### src/rtl/systolic_feed_sequencer.sv
// Job-level sequencer for the A/B operand extractors and the systolic array.
// It keeps the two extractors in lock-step per wavefront, then drains the array and reports completion.
module systolic_feed_sequencer #(
    parameter int FIF0_DEPTH    = 256,
    parameter int MAX_SIZE      = 16,
    parameter int SYSTOLIC_SIZE = 16,
    parameter int DRAIN_CYCLES  = 32,
    localparam int AW  = $clog2(FIF0_DEPTH),
    localparam int MW  = $clog2(MAX_SIZE) + 1,
    localparam int WCW = $clog2(2 * SYSTOLIC_SIZE),
    localparam int DCW = $clog2(DRAIN_CYCLES + 1)
) (
    input  logic          clk,
    input  logic          rst_n,
    input  logic          start,
    input  logic          abort,
    input  logic [AW-1:0] base_addr_a_in,
    input  logic [AW-1:0] base_addr_b_in,
    input  logic [MW-1:0] matrix_width_in,
    input  logic          ext_a_completed,
    input  logic          ext_b_completed,
    output logic          ext_flush,
    output logic          ext_a_enable,
    output logic          ext_b_enable,
    output logic [AW-1:0] ext_a_base_addr,
    output logic [AW-1:0] ext_b_base_addr,
    output logic [MW-1:0] ext_matrix_width,
    output logic          pe_shift_en,
    output logic [WCW-1:0] wavefront_cnt,
    output logic          busy,
    output logic          done,
    output logic          aborted,
    output logic          sync_err
);

    typedef enum logic [2:0] {
        IDLE  = 3'd0,
        FLUSH = 3'd1,
        FEED  = 3'd2,
        DRAIN = 3'd3,
        DONE  = 3'd4,
        ABORT = 3'd5
    } state_t;

    localparam logic [WCW-1:0] LAST_WF    = WCW'(2 * SYSTOLIC_SIZE - 2);
    localparam logic [DCW-1:0] DRAIN_LAST = DCW'(DRAIN_CYCLES - 1);

    state_t         state_r, state_s;
    logic           a_flag_r, a_flag_s, b_flag_r, b_flag_s;
    logic [DCW-1:0] drain_r, drain_s;
    logic [WCW-1:0] wcnt_r, wcnt_s;
    logic           serr_r, serr_s;
    logic [AW-1:0]  addr_a_r, addr_a_s, addr_b_r, addr_b_s;
    logic [MW-1:0]  width_r, width_s;
    logic           flush_r, ena_r, enb_r, shift_r, busy_r, done_r, aborted_r;
    logic           sync_s;

    // Next-state, flag, counter and latched-configuration logic
    always_comb begin
        state_s  = state_r;
        a_flag_s = a_flag_r;
        b_flag_s = b_flag_r;
        drain_s  = '0;
        wcnt_s   = wcnt_r;
        serr_s   = serr_r;
        addr_a_s = addr_a_r;
        addr_b_s = addr_b_r;
        width_s  = width_r;
        sync_s   = (a_flag_r | ext_a_completed) & (b_flag_r | ext_b_completed);
        case (state_r)
            IDLE: begin
                if (start) begin
                    state_s  = FLUSH;
                    addr_a_s = base_addr_a_in;
                    addr_b_s = base_addr_b_in;
                    width_s  = matrix_width_in;
                    wcnt_s   = '0;
                    serr_s   = 1'b0;
                end else begin
                    state_s = IDLE;
                end
            end
            FLUSH: begin
                if (abort) state_s = ABORT;
                else       state_s = FEED;
            end
            FEED: begin
                if (abort) begin
                    state_s = ABORT;
                end else begin
                    // A completion on an already-finished extractor means the pair lost step
                    serr_s = serr_r | (ext_a_completed & a_flag_r) | (ext_b_completed & b_flag_r);
                    if (sync_s) begin
                        a_flag_s = 1'b0;
                        b_flag_s = 1'b0;
                        wcnt_s   = wcnt_r + WCW'(1);
                        if (wcnt_r == LAST_WF) state_s = DRAIN;
                        else                   state_s = FEED;
                    end else begin
                        a_flag_s = a_flag_r | ext_a_completed;
                        b_flag_s = b_flag_r | ext_b_completed;
                    end
                end
            end
            DRAIN: begin
                if (abort)                    state_s = ABORT;
                else if (drain_r == DRAIN_LAST) state_s = DONE;
                else                          drain_s = drain_r + DCW'(1);
            end
            DONE: begin
                if (abort) state_s = ABORT;
                else       state_s = IDLE;
            end
            ABORT: begin
                state_s = IDLE;
            end
            default: begin
                state_s = IDLE;
            end
        endcase
        if (state_s != FEED) begin
            a_flag_s = 1'b0;
            b_flag_s = 1'b0;
        end else begin
            a_flag_s = a_flag_s;
        end
    end

    // State, flags, counters and registered outputs
    always_ff @(posedge clk or negedge rst_n) begin
        if (!rst_n) begin
            state_r   <= IDLE;
            a_flag_r  <= 1'b0;
            b_flag_r  <= 1'b0;
            drain_r   <= '0;
            wcnt_r    <= '0;
            serr_r    <= 1'b0;
            addr_a_r  <= '0;
            addr_b_r  <= '0;
            width_r   <= '0;
            flush_r   <= 1'b0;
            ena_r     <= 1'b0;
            enb_r     <= 1'b0;
            shift_r   <= 1'b0;
            busy_r    <= 1'b0;
            done_r    <= 1'b0;
            aborted_r <= 1'b0;
        end else begin
            state_r   <= state_s;
            a_flag_r  <= a_flag_s;
            b_flag_r  <= b_flag_s;
            drain_r   <= drain_s;
            wcnt_r    <= wcnt_s;
            serr_r    <= serr_s;
            addr_a_r  <= addr_a_s;
            addr_b_r  <= addr_b_s;
            width_r   <= width_s;
            flush_r   <= (state_s == FLUSH) || (state_s == ABORT);
            ena_r     <= (state_s == FEED) && !a_flag_s;
            enb_r     <= (state_s == FEED) && !b_flag_s;
            // The shift for the final wavefront is the first drain pulse
            shift_r   <= (state_s == DRAIN) || ((state_r == FEED) && sync_s && (state_s == FEED));
            busy_r    <= (state_s == FLUSH) || (state_s == FEED) || (state_s == DRAIN);
            done_r    <= (state_s == DONE);
            aborted_r <= (state_s == ABORT);
        end
    end

    assign ext_flush        = flush_r;
    assign ext_a_enable     = ena_r;
    assign ext_b_enable     = enb_r;
    assign ext_a_base_addr  = addr_a_r;
    assign ext_b_base_addr  = addr_b_r;
    assign ext_matrix_width = width_r;
    assign pe_shift_en      = shift_r;
    assign wavefront_cnt    = wcnt_r;
    assign busy             = busy_r;
    assign done             = done_r;
    assign aborted          = aborted_r;
    assign sync_err         = serr_r;

endmodule
### config.mk
export PLATFORM = ihp-sg13g2
export DESIGN_NAME = systolic_feed_sequencer
export DESIGN_NICKNAME = d
export VERILOG_FILES = /design/src/rtl/systolic_feed_sequencer.sv
export SDC_FILE = /design/constraint.sdc
export NUM_CORES = 1
export LEC_CHECK = 0
export ABC_AREA = 0
export ABC_CLOCK_PERIOD_IN_PS = 900
export BUFFER_PORTS_ARGS = -buffer_cell sg13g2_buf_2
export CAP_MARGIN = 20
export CORE_ASPECT_RATIO = 1.2
export CORE_MARGIN = 22
export CORE_UTILIZATION = 35
export CTS_CLUSTER_SIZE = 7
export DETAILED_ROUTE_END_ITERATION = 10
export PLACE_DENSITY = 0.7
export SYNTH_ARGS = -nofsm -noshare
export SYNTH_HDL_FRONTEND = slang
export SYNTH_SLANG_ARGS = --single-unit
### constraint.sdc
create_clock -name clk -period 0.9 [get_ports clk]
set_input_delay 0.18 -clock clk [delete_from_list [all_inputs] [get_ports clk]]
set_output_delay 0.18 -clock clk [all_outputs]
set_load 0.02 [all_outputs]
### ihp-sg13g2_excerpts/config.mk
# From ihp-sg13g2/config.mk (excerpt)
# The design's config.mk overrides what is set with ?=.
export DONT_USE_CELLS += \
sg13g2_lgcp_1 \
sg13g2_sighold \
sg13g2_slgcp_1 \
sg13g2_dfrbp_2
export IO_PLACER_V ?= Metal2
export IO_PLACER_H ?= Metal3
export CORE_MARGIN ?= 17.5
export PLACE_DENSITY ?= 0.65
export MIN_ROUTING_LAYER    ?= Metal2
export MAX_ROUTING_LAYER    ?= Metal5
### ihp-sg13g2_excerpts/tech.lef
# From ihp-sg13g2/lef/sg13g2_tech.lef (excerpt)
LAYER Metal2
  TYPE ROUTING ;
  DIRECTION VERTICAL ;
  PITCH 0.48 ;
  WIDTH 0.20 ;
END Metal2
LAYER Metal3
  TYPE ROUTING ;
  DIRECTION HORIZONTAL ;
  PITCH 0.42 ;
  WIDTH 0.20 ;
END Metal3
LAYER Metal4
  TYPE ROUTING ;
  DIRECTION VERTICAL ;
  PITCH 0.48 ;
  WIDTH 0.20 ;
END Metal4
LAYER Metal5
  TYPE ROUTING ;
  DIRECTION HORIZONTAL ;
  PITCH 0.42 ;
  WIDTH 0.20 ;
END Metal5
# From ihp-sg13g2/lef/sg13g2_stdcell.lef (excerpt)
SITE CoreSite
  CLASS CORE ;
  SIZE 0.48 BY 3.78 ;
END CoreSite
### ihp-sg13g2_excerpts/setRC.tcl
# From ihp-sg13g2/setRC.tcl (excerpt)
# Resistance in kohm and capacitance in pF, per um of wire. Final timing uses extracted values instead.
set_layer_rc -layer Metal2 -resistance 2.53519E-03 -capacitance 1.69121E-04
set_layer_rc -layer Metal3 -resistance 1.54329E-03 -capacitance 1.82832E-04
set_layer_rc -layer Metal4 -resistance 6.31424E-04 -capacitance 1.66454E-04
set_layer_rc -layer Metal5 -resistance 6.84051E-04 -capacitance 8.57431E-05
set_wire_rc -signal -resistance 2.07259E-03 -capacitance 1.73072E-04
set_wire_rc -clock -resistance 2.48603E-03 -capacitance 1.44812E-04
### ihp-sg13g2_excerpts/cells.lib
/* An excerpt, not the whole library; the values are those that the flow read. It holds, for a
   selection of cell families, the type with the most total area after synthesis of run 1. Some
   cells of the worst setup path after synthesis of run 1 are included. Some of that path's arcs
   have their delay table, with only the index points near the path's slews and loads. The other
   tables are samples, cut to their first index points. Other cells, attributes and tables are
   omitted. */
/* ihp-sg13g2/lib/sg13g2_stdcell_typ_1p20V_25C.lib */
library (sg13g2_stdcell_typ_1p20V_25C) {
  delay_model : table_lookup;
  capacitive_load_unit (1,pf);
  leakage_power_unit : "1pW";
  time_unit : "1ns";
  voltage_unit : "1V";
  nom_temperature : 25;
  nom_voltage : 1.2;
  operating_conditions (sg13g2_stdcell_typ_1p20V_25C) {
    process : 1;
    temperature : 25;
    voltage : 1.2;
  }
  power_lut_template (POWER_7x7ds1) {
    variable_1 : input_transition_time;
    variable_2 : total_output_net_capacitance;
  }
  lu_table_template (TIMING_DELAY_7x7ds1) {
    variable_1 : input_net_transition;
    variable_2 : total_output_net_capacitance;
  }
  power_lut_template (passive_POWER_7x1ds1) {
    variable_1 : input_transition_time;
  }
  cell (sg13g2_a22oi_1) {
    area : 10.8486;
    cell_leakage_power : 138.865;
    pin (Y) {
      direction : "output";
      function : "!((A1*A2)+(B1*B2))";
    }
    pin (A1) {
      direction : "input";
      capacitance : 0.00310361;
    }
    pin (A2) {
      direction : "input";
      capacitance : 0.00309569;
    }
    pin (B1) {
      direction : "input";
      capacitance : 0.00303787;
    }
    pin (B2) {
      direction : "input";
      capacitance : 0.00301539;
    }
  }
  cell (sg13g2_and4_1) {
    area : 14.5152;
    pin (X) {
      direction : "output";
      function : "(A*B*C*D)";
      timing () {
        related_pin : "C";
        timing_sense : positive_unate;
        timing_type : combinational;
        cell_rise (TIMING_DELAY_7x7ds1) {
          index_1 ("0.174, 0.3294");
          index_2 ("0.001, 0.0234");
          values ( \
            "0.185561, 0.270213", \
            "0.219531, 0.307341" \
          );
        }
      }
    }
    pin (A) {
      direction : "input";
      capacitance : 0.00236977;
    }
    pin (B) {
      direction : "input";
      capacitance : 0.00249579;
    }
    pin (C) {
      direction : "input";
      capacitance : 0.00249119;
    }
    pin (D) {
      direction : "input";
      capacitance : 0.00249915;
    }
  }
  cell (sg13g2_dfrbpq_1) {
    area : 48.9888;
    cell_leakage_power : 510.516;
    pin (Q) {
      direction : "output";
      function : "IQ";
      timing () {
        related_pin : "CLK";
        timing_sense : non_unate;
        timing_type : rising_edge;
        cell_rise (TIMING_DELAY_7x7ds1) {
          index_1 ("0.0186, 0.0966");
          index_2 ("0.039, 0.0648");
          values ( \
            "0.264872, 0.336742", \
            "0.303134, 0.374646" \
          );
        }
      }
    }
    pin (CLK) {
      direction : "input";
      capacitance : 0.00276968;
      internal_power () {
        rise_power (passive_POWER_7x1ds1) {
          index_1 ("0.0186, 0.0966, 0.174");
          values ( \
            "0.0110468, 0.0106605, 0.0106869" \
          );
        }
      }
    }
    pin (D) {
      direction : "input";
      capacitance : 0.00141962;
    }
    pin (RESET_B) {
      direction : "input";
      capacitance : 0.00508666;
    }
    ff (IQ,IQN) {
      clear : "RESET_B'";
      clocked_on : "CLK";
      next_state : "D";
    }
  }
  cell (sg13g2_mux2_1) {
    area : 18.144;
    cell_leakage_power : 246.339;
    pin (X) {
      direction : "output";
      function : "(!S*A0)+(S*A1)";
      internal_power () {
        related_pin : "S";
        rise_power (POWER_7x7ds1) {
          index_1 ("0.0186, 0.0966");
          index_2 ("0.001, 0.0234, 0.039");
          values ( \
            "0.00907677, 0.00945737, 0.00948487", \
            "0.00898543, 0.00934673, 0.00940513" \
          );
        }
      }
    }
    pin (A0) {
      direction : "input";
      capacitance : 0.00278055;
    }
    pin (A1) {
      direction : "input";
      capacitance : 0.00288461;
    }
    pin (S) {
      direction : "input";
      capacitance : 0.00505031;
    }
  }
  cell (sg13g2_nand3b_1) {
    area : 12.7008;
    pin (Y) {
      direction : "output";
      function : "!(!A_N*B*C)";
      timing () {
        related_pin : "A_N";
        timing_sense : positive_unate;
        timing_type : combinational;
        cell_rise (TIMING_DELAY_7x7ds1) {
          index_1 ("0.0966, 0.174");
          index_2 ("0.001, 0.0234, 0.039");
          values ( \
            "0.088347, 0.153572, 0.19705", \
            "0.109583, 0.17525, 0.218786" \
          );
        }
      }
    }
    pin (A_N) {
      direction : "input";
      capacitance : 0.00222256;
    }
    pin (B) {
      direction : "input";
      capacitance : 0.00297309;
    }
    pin (C) {
      direction : "input";
      capacitance : 0.00298984;
    }
  }
  cell (sg13g2_nor4_1) {
    area : 10.8864;
    pin (Y) {
      direction : "output";
      function : "!(A+B+C+D)";
      timing () {
        related_pin : "D";
        timing_sense : negative_unate;
        timing_type : combinational;
        cell_fall (TIMING_DELAY_7x7ds1) {
          index_1 ("0.0186, 0.0966");
          index_2 ("0.001, 0.0234");
          values ( \
            "0.0254532, 0.076734", \
            "0.0511428, 0.123533" \
          );
        }
      }
    }
    pin (A) {
      direction : "input";
      capacitance : 0.00298675;
    }
    pin (B) {
      direction : "input";
      capacitance : 0.003003;
    }
    pin (C) {
      direction : "input";
      capacitance : 0.00297233;
    }
    pin (D) {
      direction : "input";
      capacitance : 0.00283259;
    }
  }
  cell (sg13g2_o21ai_1) {
    area : 9.072;
    cell_leakage_power : 126.64;
    pin (Y) {
      direction : "output";
      function : "!((A1+A2)*B1)";
      timing () {
        related_pin : "A2";
        timing_sense : negative_unate;
        timing_type : combinational;
        cell_rise (TIMING_DELAY_7x7ds1) {
          index_1 ("0.0186, 0.0966, 0.174");
          index_2 ("0.001, 0.0234");
          values ( \
            "0.0584838, 0.216364", \
            "0.0878974, 0.251992", \
            "0.108542, 0.286795" \
          );
        }
      }
    }
    pin (A1) {
      direction : "input";
      capacitance : 0.00337155;
    }
    pin (A2) {
      direction : "input";
      capacitance : 0.0033406;
    }
    pin (B1) {
      direction : "input";
      capacitance : 0.00320963;
    }
  }
}
* Yosys cells after proc, flatten, opt, wreduce, memory -nomap -nowiden *
Cells that the tools add are included.
Widths: inputs -> output; s select.

cells by class
  add/subtract/negate cells = 2
  multiply operators = 0
  div/mod/pow operators = 0
  order comparisons = 0
  eq/ne operators = 15
  shift-type cells = 0
  muxes and demuxes = 27
  bitwise logic cells = 7
  reduce and logical (&&, ||, !) cells = 15

operator list
  operator             count
  $mux 3               6
  $mux 6               3
  $mux 5               3
  $pmux 3 s5           1
  $eq 3x2->1 const B   4
  $mux 1               12
  $pmux 5 s2           1
  $eq 3x3->1 const B   3
  $add 6x1->6 const B  1
  $eq 3x1->1 const B   2
  $eq 6x5->1 const B   1
  $ne 2x2->1 const B   3
  $add 5x1->5 const B  1
  $eq 5x5->1 const B   1
  $logic_and 1x1->1    4
  $logic_or 1x1->1     4
  $or 1x1->1           4
  $reduce_and 4->1     1
  $and 1x1->1          3
  $logic_not 3->1      1
  $ne 3x2->1 const B   1
  $reduce_and 3->1     1
  $logic_not 1->1      2
  $pmux 1 s2           1
  2 further kinds      2

storage, ports and cells
  register bits = 45
  latch bits = 0
  memory bits (writable) = 0
  ROM bits = 0
  bits of input ports = 27
  output and inout port bits = 34
  logic and storage cells = 82
  memories kept = 0

* Depth between registers and ports, before layout *
Gate-level depths: netlist of run 1.

  word-level depth = 9
  depth in mapped cells = 6
  mapped depth without buffers = 5

* Worst setup path before layout of run 1 *
Ideal clock, no wire load.

  path type = flip-flop to flip-flop
  from = register wcnt_r[0], in the netlist wavefront_cnt[0]
  to = register a_flag_r
  library setup time = 0.121 ns
  data arrival time = 0.835 ns
  data required time = 0.779 ns
  path slack = -0.056 ns
  cell stages (with the launch flop) = 5
  buffers on the path = 0
  period minus slack after synthesis = 0.956 ns
  cell sequence = dfrbpq_1 > nand3b_1 > nor4_1 > o21ai_1 > and4_1

on the way
  word-level cells in the longest chain between the ends = 7

ends and longest elaborated chain
  element                 line  RTL
  start, declared         51    logic [WCW-1:0] wcnt_r, wcnt_s;
  start signal, assigned  153   wcnt_r <= wcnt_s;
  $eq 5x5->1              97    if (wcnt_r == LAST_WF) state_s = DRAIN;
  $mux 1                  97
  $mux 3                  93    if (sync_s) begin
  $mux 3                  88    if (abort) begin
  $pmux 3 s5              70    case (state_r)
  $ne 3x2->1              121   if (state_s != FEED) begin
  $mux 1                  121
  net a_flag_s            49    logic a_flag_r, a_flag_s, b_flag_r, b_flag_s;
  end signal, assigned    150   a_flag_r <= a_flag_s;
  end, declared           49

The timed path passes the listed nets, and every way through them passes these cells.
A chain may end at the register's enable or synchronous reset.

* Worst setup path in the final report of run 1 *
  from = register drain_r[1]
  to = register done_r, in the netlist done

on the way
  word-level cells in the longest chain between the ends = 5

ends and longest elaborated chain
  element                 line  RTL
  start, declared         50    logic [DCW-1:0] drain_r, drain_s;
  start signal, assigned  152   drain_r <= drain_s;
  $eq 6x5->1              107   else if (drain_r == DRAIN_LAST) state_s = DONE;
  $mux 3                  107
  $mux 3                  106   if (abort) state_s = ABORT;
  $pmux 3 s5              70
  $eq 3x3->1              164   done_r <= (state_s == DONE);
  end signal, assigned    164
  end, declared           55    logic flush_r, ena_r, enb_r, shift_r, busy_r, done_r, aborted_r;

Every way passes these cells.

* Use of the excerpt's cells after synthesis of run 1 *
cells by type
  cell                           count  area (um^2)
  dfrbpq_1                       45     2,204.5
  mux2_1                         22     399.2
  o21ai_1                        9      81.6
  a22oi_1                        7      75.9
  and4_1                         5      72.6
  nand3b_1                       4      50.8
  nor4_1                         4      43.5
  types not in the excerpt (23)  77     749.3
  total                          173    3,677.5

* Slew, load and delay along the worst setup path after synthesis of run 1 *
Ideal clock, no wire load.

launch
  path type = flip-flop to flip-flop
  clock arrival at the launching flip-flop = 0.0000 ns

arcs
  cell      pins    edges       input transition (ns)  load (pF)  arc delay (ns)  arrival at the output (ns)
  dfrbpq_1  CLK->Q  rise->rise  0.0000                 0.0409     0.2610          0.2610
  nand3b_1  A_N->Y  rise->rise  0.1731                 0.0029     0.1150          0.3760
  nor4_1    D->Y    rise->fall  0.0475                 0.0032     0.0407          0.4166
  o21ai_1   A2->Y   fall->rise  0.0379                 0.0220     0.2149          0.6315
  and4_1    C->X    rise->rise  0.2482                 0.0014     0.2034          0.8349

end of the path
  data arrival time = 0.8349 ns
  data required time = 0.7791 ns
  path slack = -0.0558 ns

==> results of run 1 <==
## how the worst min path moves through the flow
stage	from	end	slack, ps
floorplan	drain_r[5]$_DFF_PN0_	drain_r[5]$_DFF_PN0_	250
global placement	drain_r[5]$_DFF_PN0_	drain_r[5]$_DFF_PN0_	270
detailed placement	drain_r[5]$_DFF_PN0_	drain_r[5]$_DFF_PN0_	260
CTS	base_addr_a_in[7]	ext_a_base_addr[7]$_DFFE_PN0P_	120
global route	matrix_width_in[1]	ext_matrix_width[1]$_DFFE_PN0P_	110
finish	base_addr_a_in[7]	ext_a_base_addr[7]$_DFFE_PN0P_	140
## power by group
part,switching [W],internal (W)
clock,0.000443,0.000427
combinational,0.00118,0.00134
sequential,0.000222,0.00364
total,0.00184,0.00541
## timing repair
item,in CTS,in global routing
pin swaps,6,11
hold endpoints to repair,0,0
setup endpoints to repair,38,46
setup buffers,8,8
gates resized for setup,12,18
## cells by family (layout without fill, tap and decap cells)
logic type	after synthesis	after routing
DFF	45	45
muxes	22	22
buffers and inverters	19	156
xor gates and xnor gates	4	4
AOI/OAI and AO/OA	25	25
and+or+nand+nor	58	58
## through the flow
stage	setup TNS, ps	std cells	utilization, %
2_1_floorplan	-84.52	173	-
3_3_place_gp	-1744	281	45.13
3_5_place_dp	-2040	282	45.20
4_1_cts	-816.5	306	48.45
5_1_grt	-3780	310	49.96
6_report	-1599	310	49.96
## final cells by class
class / instances / area (sq um) / area share, %
clock inverters: 3 / 16.33 / 0.3202
clock buffers: 13 / 159.7 / 3.131
repair buffers: 129 / 1297 / 25.44
multi-input cells: 109 / 1348 / 26.43
flip-flops and latches: 45 / 2217 / 43.47
inverters: 11 / 61.69 / 1.210
## cell usage after synthesis
master / number
sg13g2_nor2b_2: 1
sg13g2_dfrbpq_1: 45
sg13g2_xor2_1: 2
sg13g2_nand4_1: 2
sg13g2_a221oi_1: 2
sg13g2_a21oi_1: 5
sg13g2_a22oi_1: 7
sg13g2_and2_1: 2
sg13g2_buf_8: 1
sg13g2_nor2_2: 4
sg13g2_nand3b_1: 4
sg13g2_nand2_1: 8
sg13g2_or2_1: 5
sg13g2_nor2_1: 7
sg13g2_nand3_1: 6
sg13g2_xnor2_1: 2
sg13g2_o21ai_1: 9
sg13g2_a21o_1: 2
sg13g2_nand2b_2: 1
sg13g2_nor4_1: 4
sg13g2_and3_1: 1
sg13g2_buf_2: 3
sg13g2_or3_1: 3
sg13g2_mux2_1: 22
sg13g2_inv_1: 11
sg13g2_and4_1: 5
sg13g2_nor2b_1: 3
sg13g2_buf_4: 4
sg13g2_and4_2: 1
sg13g2_nor3_1: 1
## sequential cells by signal, summed over array words and instances (netlist names)
register          flops
ext_a_base_addr       8
ext_flush             1
sync_err              1
wavefront_cnt         5
drain_r               6
ext_a_enable          1
pe_shift_en           1
ext_matrix_width      5
aborted               1
ext_b_enable          1
done                  1
a_flag_r              1
b_flag_r              1
busy                  1
ext_b_base_addr       8
state_r               3
## worst max-delay path: cells and delay by family (launching register included)
| kind | cells | cell delay [ps] |
|---|---|---|
| AO/OA/AOI/OAI | 2 | 190 |
| buffers and inverters | 1 | 160 |
| flip-flops | 1 | 190 |
| AND/OR/NAND/NOR | 2 | 350 |
## routing by layer
| metal | vias to the layer above | share of wire (%) | wire length [microns] | GRT usage (%) |
|---|---|---|---|---|
| Metal5 | - | 0 | 0 | 0 |
| Metal2 | 777 | 52 | 4072 | 12.13 |
| Metal3 | 20 | 47 | 3629 | 8.548 |
| Metal4 | 0 | 1.1 | 84 | 0.1338 |
| Metal1 | 925 | - | - | - |
## cells in the final DEF (no fill, tap or decap), types with 2 or more instances in the layout
cell,synthesis,layout
sg13g2_a21o_1,2,2
sg13g2_a21oi_1,5,3
sg13g2_a21oi_2,0,2
sg13g2_a221oi_1,2,2
sg13g2_a22oi_1,7,7
sg13g2_and2_1,2,2
sg13g2_and4_1,5,5
sg13g2_buf_1,0,50
sg13g2_buf_16,0,2
sg13g2_buf_2,3,69
sg13g2_buf_4,4,13
sg13g2_buf_8,1,8
sg13g2_dfrbpq_1,45,38
sg13g2_dfrbpq_2,0,7
sg13g2_inv_1,11,13
sg13g2_mux2_1,22,22
sg13g2_nand2_1,8,7
sg13g2_nand3_1,6,6
sg13g2_nand3b_1,4,4
sg13g2_nand4_1,2,2
sg13g2_nor2_1,7,2
sg13g2_nor2_2,4,9
sg13g2_nor2b_1,3,3
sg13g2_nor4_1,4,3
sg13g2_o21ai_1,9,9
sg13g2_or2_1,5,5
sg13g2_or3_1,3,3
sg13g2_xnor2_1,2,2
sg13g2_xor2_1,2,2
==> results.yml, run 1 <==
logic_synthesis:
  netlist_area_before_placement_sq_um: 3678
  yosysTopAreaCellShare_pct: 59.95
  largest_family_of_logic_cells_by_synthesized_area: "simple AND/OR/NAND/NOR gates"
  synth_cell_types: 30
  synth-simple-area-share_pct: 16.03
  postSynthCellCount: 173
  synthesis.nets: 200
  synth.top_cells.by_area: "sg13g2_dfrbpq_1 60%, sg13g2_mux2_1 11%, sg13g2_o21ai_1 2.2%"
  post-synth-top-area-cell: "sg13g2_dfrbpq_1"
  synthXorXnorAreaFrac_pct: 1.579
  synth_warnings: 1
  yosys_register_bits: 45
  synth_compound_gate_area_share_pct: 6.999
  register_area_share_after_synthesis_pct: 59.95
  multiplexer_fraction_of_the_synthesized_cell_area_pct: 10.85
  syn_avg_cell_area_sq_um: 21.26
timing:
  report.final.slew_viol_count: 0
  fin_skew_ps: 4.866
  min_period_over_period_pct: 112.9
  setup_viol: 37
  final_hold_viol_count: 0
  timing.final.ws_setup_ps: -116.2
  fanout_violations: 0
  worstMarginPinSlew_ps: 215.6
  setup_repair_after_global_routing_missed_its_margin: "yes"
  fmaxAchievable_mhz: 984.1
  hold-worst-slack_ps: 136.0
  maxSlewHeadroom_pct: 91.40
  layout_min_cycle_time_ps: 1016
drt:
  drc: 0
  wire_per_inst_microns: 25.12
  routed_wirelength_mm: 7.786
  num_vias: 1722
  antenna_violating_nets_post_route: 0
  initialDrtViolationCount: 71
  drtPass1Iterations: 4
  route.detailed.vias_per_inst: 5.555
final_layout:
  finalNetCount: 332
  finalInstanceArea_sq_um: 5100
  antenna_cells: 0
  syn_to_final_growth_pct: 38.68
  final.fill_count: 582
  post_route_cells_drive_above_1_share_pct: 37.42
power:
  p_total_w: 0.007254
  worst_ir_drop_vdd_v: 0.006879
  p_leak_nw: 352.9
  powerDensity_nw_per_um2: 1422
floorplan:
  chipHeight_microns: 156.3
  floorplan.io_pins: 61
  die_w_microns: 137.6
  die-area_sq_um: 21500
  initial_utilization_pct: 36.03
  design.core.area_sq_um: 10210
  floorplan.tapcells: 0
  core.rowCount: 29
critical_path:
  timing.critical_path.required_ps: 1010
  slowest_cell_on_crit_path: "sg13g2_and4_2"
  regToRegEndpoint: "done$_DFF_PN0_"
  worst_r2r_startpoint: "drain_r[1]$_DFF_PN0_"
  path_max_fanout: 8
  worst_setup_path_startpoint: "drain_r[1]$_DFF_PN0_"
  crit_chain: "and4_2, a21oi_2, a221oi_1, buf_2, and4_1"
  crit_end_category: "flip-flop"
  r2r.worst_path.cells: 5
  worst_setup_path_endpoint: "done$_DFF_PN0_"
  worst-setup-path-type: "reg2reg"
  critical_path_at_ps: 1130
  critical_path.startpoint_type: "flip-flop"
  critical_path.max_stage_delay_ps: 200
  reg_to_reg_slack_setup_ps: -120
cts:
  cts_tree: "built"
  worstSkewPairLatency_ps: 230
  cts.sinks: 45
  clkSlewWorstSetupHoldPaths_ps: 50
  cts_root_buffer: "sg13g2_buf_4"
  holdBufCountCts: 0
  cts-buffers-inserted: 9
  htreeDepth: 3
  clk_path_buf_depth: 2
placed_design:
  routabilityCongestion: 0.5642
  detailed_place.area_sq_um: 4614
  hpwlAfterDp_mm: 5.941
  io_buf_count: 60
  detailedPlace.worstSlack_ps: -110.6
worst_hold_path:
  worstHoldPathType: "in2reg"
  whs_path_depth: 2
grt:
  grt_first_pass_wirelength_mm: 11.74
  grt_max_degree: 9
  grt_util_all_layers_pct: 5.081
  global_route.overflow_total: 0
  grt_pass1_vias: 1819
  antenna_found_initial: 0
run:
  max_cap_violations: 0
outcome:
  violations: "setup timing"
  status: "complete, but fails checks"
Power figures use the tool's default switching activity.
==> run 2: changes to the inputs <==
--- a/config.mk
+++ b/config.mk
@@ -9,12 +9,14 @@
 export ABC_CLOCK_PERIOD_IN_PS = 900
 export BUFFER_PORTS_ARGS = -buffer_cell sg13g2_buf_2
 export CAP_MARGIN = 20
+export CELL_PAD_IN_SITES_DETAIL_PLACEMENT = 2
+export CELL_PAD_IN_SITES_GLOBAL_PLACEMENT = 2
 export CORE_ASPECT_RATIO = 1.2
 export CORE_MARGIN = 22
-export CORE_UTILIZATION = 35
+export CORE_UTILIZATION = 32
 export CTS_CLUSTER_SIZE = 7
 export DETAILED_ROUTE_END_ITERATION = 10
-export PLACE_DENSITY = 0.7
+export PLACE_DENSITY = 0.86
 export SYNTH_ARGS = -nofsm -noshare
 export SYNTH_HDL_FRONTEND = slang
 export SYNTH_SLANG_ARGS = --single-unit
==> results.yml, run 2 (synthesis results as in run 1) <==
power:
  p_leak_nw: 389.3
  switchingPower_w: 0.002042
  pwr-share-clk_pct: 11.8
  p_total_w: 0.007610
  powerDensity_nw_per_um2: 1436
  share_seq_of_total_power_pct: 50.9
  worst_ir_drop_vdd_v: 0.01128
  power_switching_share_pct: 26.83
  cell_internal_pwr_w: 0.005567
  power.combinational.fraction_pct: 37.3
timing:
  maxSlewHeadroom_pct: 91.33
  setup_viol: 45
  fin_skew_ps: 14.48
  hold-worst-slack_ps: 141.0
  setup_repair_after_global_routing_missed_its_margin: "yes"
  worstMarginPinSlew_ps: 217.4
  min_period_over_period_pct: 118.5
  report.final.slew_viol_count: 0
  fmaxAchievable_mhz: 937.7
  final_hold_viol_count: 0
  timing.final.ws_setup_ps: -166.4
  fanout_violations: 0
  tns_ps: -4585
  layout_min_cycle_time_ps: 1066
run:
  max_cap_violations: 0
grt:
  antenna_found_initial: 0
  grt_max_degree: 9
  global_route.peak_usage_layer: "Metal2"
  global_route.usage.metal4_pct: 0
  grt_util_all_layers_pct: 6.049
  global_route.usage.metal2_pct: 16.92
  use_metal3_pct: 8.292
  grt_first_pass_wirelength_mm: 14.93
  global_route.overflow_total: 0
  grt_pass1_vias: 1991
final_layout:
  commonest_cells_after_routing_fill_and_taps_aside: "68 x sg13g2_buf_2, 62 x sg13g2_buf_1, 39 x sg13g2_dfrbpq_1, 22 x sg13g2_mux2_1, 14 x sg13g2_buf_4"
  final_common_cell: "sg13g2_buf_2"
  finalNetCount: 347
  post_route_cells_drive_above_1_share_pct: 37.23
  layout.core_utilization_pct: 47.96
  syn_to_final_growth_pct: 44.10
  antenna_cells: 0
cts:
  cts_root_buffer: "sg13g2_buf_4"
  clk_path_buf_depth: 2
  worstSkewPairLatency_ps: 240
  htreeDepth: 3
  clkSlewWorstSetupHoldPaths_ps: 60
  cts.sinks: 45
  cts-buffers-inserted: 9
  cts_tree: "built"
  holdBufCountCts: 0
drt:
  drtPass1Iterations: 4
  routed_wirelength_mm: 9.987
  antenna_violating_nets_post_route: 0
  route.metal3.wl_mm: 3.968
  route.detailed.vias_per_inst: 5.618
  num_vias: 1826
  wl_metal4_microns: 156
  wl_metal2_mm: 5.862
  wire_per_inst_microns: 30.73
  initialDrtViolationCount: 134
  drc: 0
critical_path:
  timing.critical_path.required_ps: 1010
  crit_end_category: "flip-flop"
  worst-setup-path-type: "reg2reg"
  critical_path.startpoint_type: "flip-flop"
  critical_path_at_ps: 1170
  path_max_fanout: 5
outcome:
  status: "complete, but fails checks"
  violations: "setup timing"
floorplan:
  die_w_microns: 141.9
  die-area_sq_um: 22900
  design.core.area_sq_um: 11050
  initial_utilization_pct: 33.28
  chipHeight_microns: 161.4
  core.rowCount: 30
  floorplan.tapcells: 0
  floorplan.io_pins: 61
placed_design:
  routabilityCongestion: 0.5272
  io_buf_count: 60
  hpwlAfterDp_mm: 7.297
worst_hold_path:
  worstHoldPathType: "in2reg"
## run 2: power groups by stage
stage | logic [W] | registers, W | clock network, W
final | 0.00284 | 0.00387 | 0.000900
after global routing | 0.00303 | 0.00393 | 0.00100
after CTS | 0.00274 | 0.00387 | 0.000913
after detailed placement | 0.00229 | 0.00391 | 0
after global placement | 0.00221 | 0.00388 | 0
after floorplan | 0.000938 | 0.00421 | 0
## run 2: critical path: stages (launching register included)
cell and delay (ps):
sg13g2_dfrbpq_2 210, sg13g2_buf_1 80, sg13g2_nor2_2 70, sg13g2_nand3b_1 120
sg13g2_buf_8 120, sg13g2_buf_4 90, sg13g2_a22oi_1 130, sg13g2_o21ai_1 120
## run 2: area by class of cell
type	instances	area (sq um)
clock inverters	3	16.33
repair buffers	144	1482
fillers	699	5750
flip-flops and latches	45	2215
clock buffers	13	159.7
multi-input cells	109	1359
inverters	11	67.13
## run 2: worst paths after layout
path	startpoint	to	slack [ps]	cells after the start
worst max register to register	state_r[0]$_DFF_PN0_	wavefront_cnt[1]$_DFFE_PN0P_	-170	7
worst min register to register	ext_matrix_width[3]$_DFFE_PN0P_	ext_matrix_width[3]$_DFFE_PN0P_	320	1
min in group asynchronous	rst_n	aborted$_DFF_PN0_	210	1
worst min-delay path	base_addr_b_in[7]	ext_b_base_addr[7]$_DFFE_PN0P_	140	2
max in group asynchronous	rst_n	ext_matrix_width[2]$_DFFE_PN0P_	400	2
worst max-delay path	state_r[0]$_DFF_PN0_	wavefront_cnt[1]$_DFFE_PN0P_	-170	7
## run 2: per-layer routing
layer | vias to the layer above | part of all wire (%)
Metal5 | - | 0
Metal3 | 28 | 40
Metal4 | 0 | 1.6
Metal2 | 850 | 59
Metal1 | 948 | -
## run 2: per-stage QoR
step	setup WS, ps	instance area [sq um]	std cells
finish	-166.4	5300	325
global route	-224.8	5300	325
CTS	-129.1	5238	321
detailed placement	-285.5	4701	290
global placement	-159.8	4694	289
floorplan	-17.19	3690	173
## run 2: repair_timing
item / 4_1_cts / 5_1_grt
setup buffers: 17 / 5
resized for setup: 34 / 5
pin swaps: 20 / 9
endpoints found under the setup margin: 45 / 46
==> run 3: changes to the inputs <==
--- a/config.mk
+++ b/config.mk
@@ -16,7 +16,7 @@
 export CORE_UTILIZATION = 32
 export CTS_CLUSTER_SIZE = 7
 export DETAILED_ROUTE_END_ITERATION = 10
-export PLACE_DENSITY = 0.86
+export PLACE_DENSITY_LB_ADDON = 0.1
 export SYNTH_ARGS = -nofsm -noshare
 export SYNTH_HDL_FRONTEND = slang
 export SYNTH_SLANG_ARGS = --single-unit
==> results.yml, run 3 (synthesis results as in run 1) <==
timing:
  tns_ps: -3963
  timing.final.ws_setup_ps: -172.7
  setup_viol: 39
  report.final.slew_viol_count: 0
  fanout_violations: 0
  min_period_over_period_pct: 119.2
  maxSlewHeadroom_pct: 89.47
  fmaxAchievable_mhz: 932.2
  layout_min_cycle_time_ps: 1073
  final_hold_viol_count: 0
  setup_repair_after_global_routing_missed_its_margin: "yes"
  fin_skew_ps: 7.034
  worstMarginPinSlew_ps: 264.0
  hold-worst-slack_ps: 136.4
floorplan:
  die_w_microns: 141.9
  die-area_sq_um: 22900
  core.rowCount: 30
  chipHeight_microns: 161.4
  floorplan.tapcells: 0
  initial_utilization_pct: 33.28
  design.core.area_sq_um: 11050
  floorplan.io_pins: 61
placed_design:
  io_buf_count: 60
  hpwlAfterDp_mm: 7.559
  detailed_place.area_sq_um: 4652
  routabilityCongestion: 0.5023
  detailedPlace.worstSlack_ps: -237.6
drt:
  route.detailed.vias_per_inst: 5.608
  routed_wirelength_mm: 9.455
  num_vias: 1772
  initialDrtViolationCount: 62
  wire_per_inst_microns: 29.92
  antenna_violating_nets_post_route: 0
  drtPass1Iterations: 4
  drc: 0
critical_path:
  r2r.worst_path.cells: 5
  critical_path.max_stage_delay_ps: 250
  critical_path.top_delay_family: "simple AND/OR/NAND/NOR gates"
  regToRegEndpoint: "ext_b_enable$_DFF_PN0_"
  slowest_cell_on_crit_path: "sg13g2_nor4_1"
  critical_path.startpoint_type: "flip-flop"
  timing.critical_path.required_ps: 1020
  cp.buffers_inverters: 1
  worst-setup-path-type: "reg2reg"
  worst_setup_path_startpoint: "state_r[2]$_DFF_PN0_"
  timing.critical_path.depth: 5
  reg_to_reg_slack_setup_ps: -170
  worst_setup_path_endpoint: "ext_b_enable$_DFF_PN0_"
  worst_r2r_startpoint: "state_r[2]$_DFF_PN0_"
  crit_chain: "buf_1, nand2b_2, nor4_1, a21o_1, and4_1"
  path_max_fanout: 6
  crit_end_category: "flip-flop"
  critical_path_at_ps: 1190
grt:
  grt_pass1_vias: 2004
  antenna_found_initial: 0
  global_route.overflow_total: 0
  grt_first_pass_wirelength_mm: 14.44
  grt_max_degree: 9
  grt_util_all_layers_pct: 5.859
cts:
  cts_root_buffer: "sg13g2_buf_4"
  cts.sinks: 45
  cts-buffers-inserted: 9
  htreeDepth: 3
  cts_tree: "built"
  clk_path_buf_depth: 2
  clkSlewWorstSetupHoldPaths_ps: 50
  worstSkewPairLatency_ps: 230
final_layout:
  finalInstanceArea_sq_um: 5198
  layout.core_utilization_pct: 47.04
  final.fill_count: 714
  finalNetCount: 338
  syn_to_final_growth_pct: 41.34
  commonest_cells_after_routing_fill_and_taps_aside: "75 x sg13g2_buf_2, 51 x sg13g2_buf_1, 38 x sg13g2_dfrbpq_1, 22 x sg13g2_mux2_1, 13 x sg13g2_inv_1"
  final_common_cell: "sg13g2_buf_2"
  antenna_cells: 0
  post_route_cells_drive_above_1_share_pct: 38.61
power:
  worst_ir_drop_vdd_v: 0.009831
  powerDensity_nw_per_um2: 1420
  p_leak_nw: 391.4
run:
  max_cap_violations: 0
outcome:
  status: "complete, but fails checks"
  violations: "setup timing"
worst_hold_path:
  worstHoldPathType: "in2async"
-- run 3: cell type report --
cell class              count  area [sq um]  share of cell area [%]
clock inverters             3         16.33                  0.3141
repair buffers            135          1388                   26.70
multi-input cells         109          1352                   26.00
flip-flops and latches     45          2217                   42.65
inverters                  11         65.32                   1.257
clock buffers              13         159.7                   3.072
-- run 3: repair_timing --
action,4_1_cts,5_1_grt
pin swaps,6,7
setup endpoints to repair,45,48
resized for setup,22,17
hold buffers,0,0
setup buffers,12,5
-- run 3: worst min-delay path by stage --
stage                         start                              end  slack [ps]  cells past startpoint
2_1_floorplan  drain_r[5]$_DFF_PN0_             drain_r[5]$_DFF_PN0_         250                      1
5_1_grt          matrix_width_in[0]  ext_matrix_width[0]$_DFFE_PN0P_         110                      2
4_1_cts          matrix_width_in[0]  ext_matrix_width[0]$_DFFE_PN0P_         120                      2
6_report                      rst_n               b_flag_r$_DFF_PN0_         140                      1
3_5_place_dp   drain_r[5]$_DFF_PN0_             drain_r[5]$_DFF_PN0_         270                      1
3_3_place_gp   drain_r[5]$_DFF_PN0_             drain_r[5]$_DFF_PN0_         270                      1
-- run 3: worst reg2reg max path, delay by kind of cell, from the launching register on --
kind            cells  stage delay (ps)
buf+inv             1               80
compound gates      1              130
simple gates        3              530
flops               1              210
-- run 3: report_power, final --
group | switching, W | total [W] | internal (W)
registers | 0.000217 | 0.00386 | 0.00364
clock network | 0.000454 | 0.000882 | 0.000427
logic | 0.00125 | 0.00264 | 0.00139
-- run 3: per-stage QoR --
| stage | power (W) | instances |
|---|---|---|
| floorplan | 0.005150 | 173 |
| global placement | 0.006045 | 286 |
| detailed placement | 0.006165 | 286 |
| CTS | 0.007394 | 313 |
| global route | 0.007787 | 316 |
| finish | 0.007384 | 316 |
-- run 3: layer usage --
layer,vias to the layer above,routed length [microns],GRT usage (%)
Metal3,26,3500,7.714
Metal5,-,0,0
Metal2,812,5793,16.62
Metal1,934,-,-
Metal4,0,162,0.1824
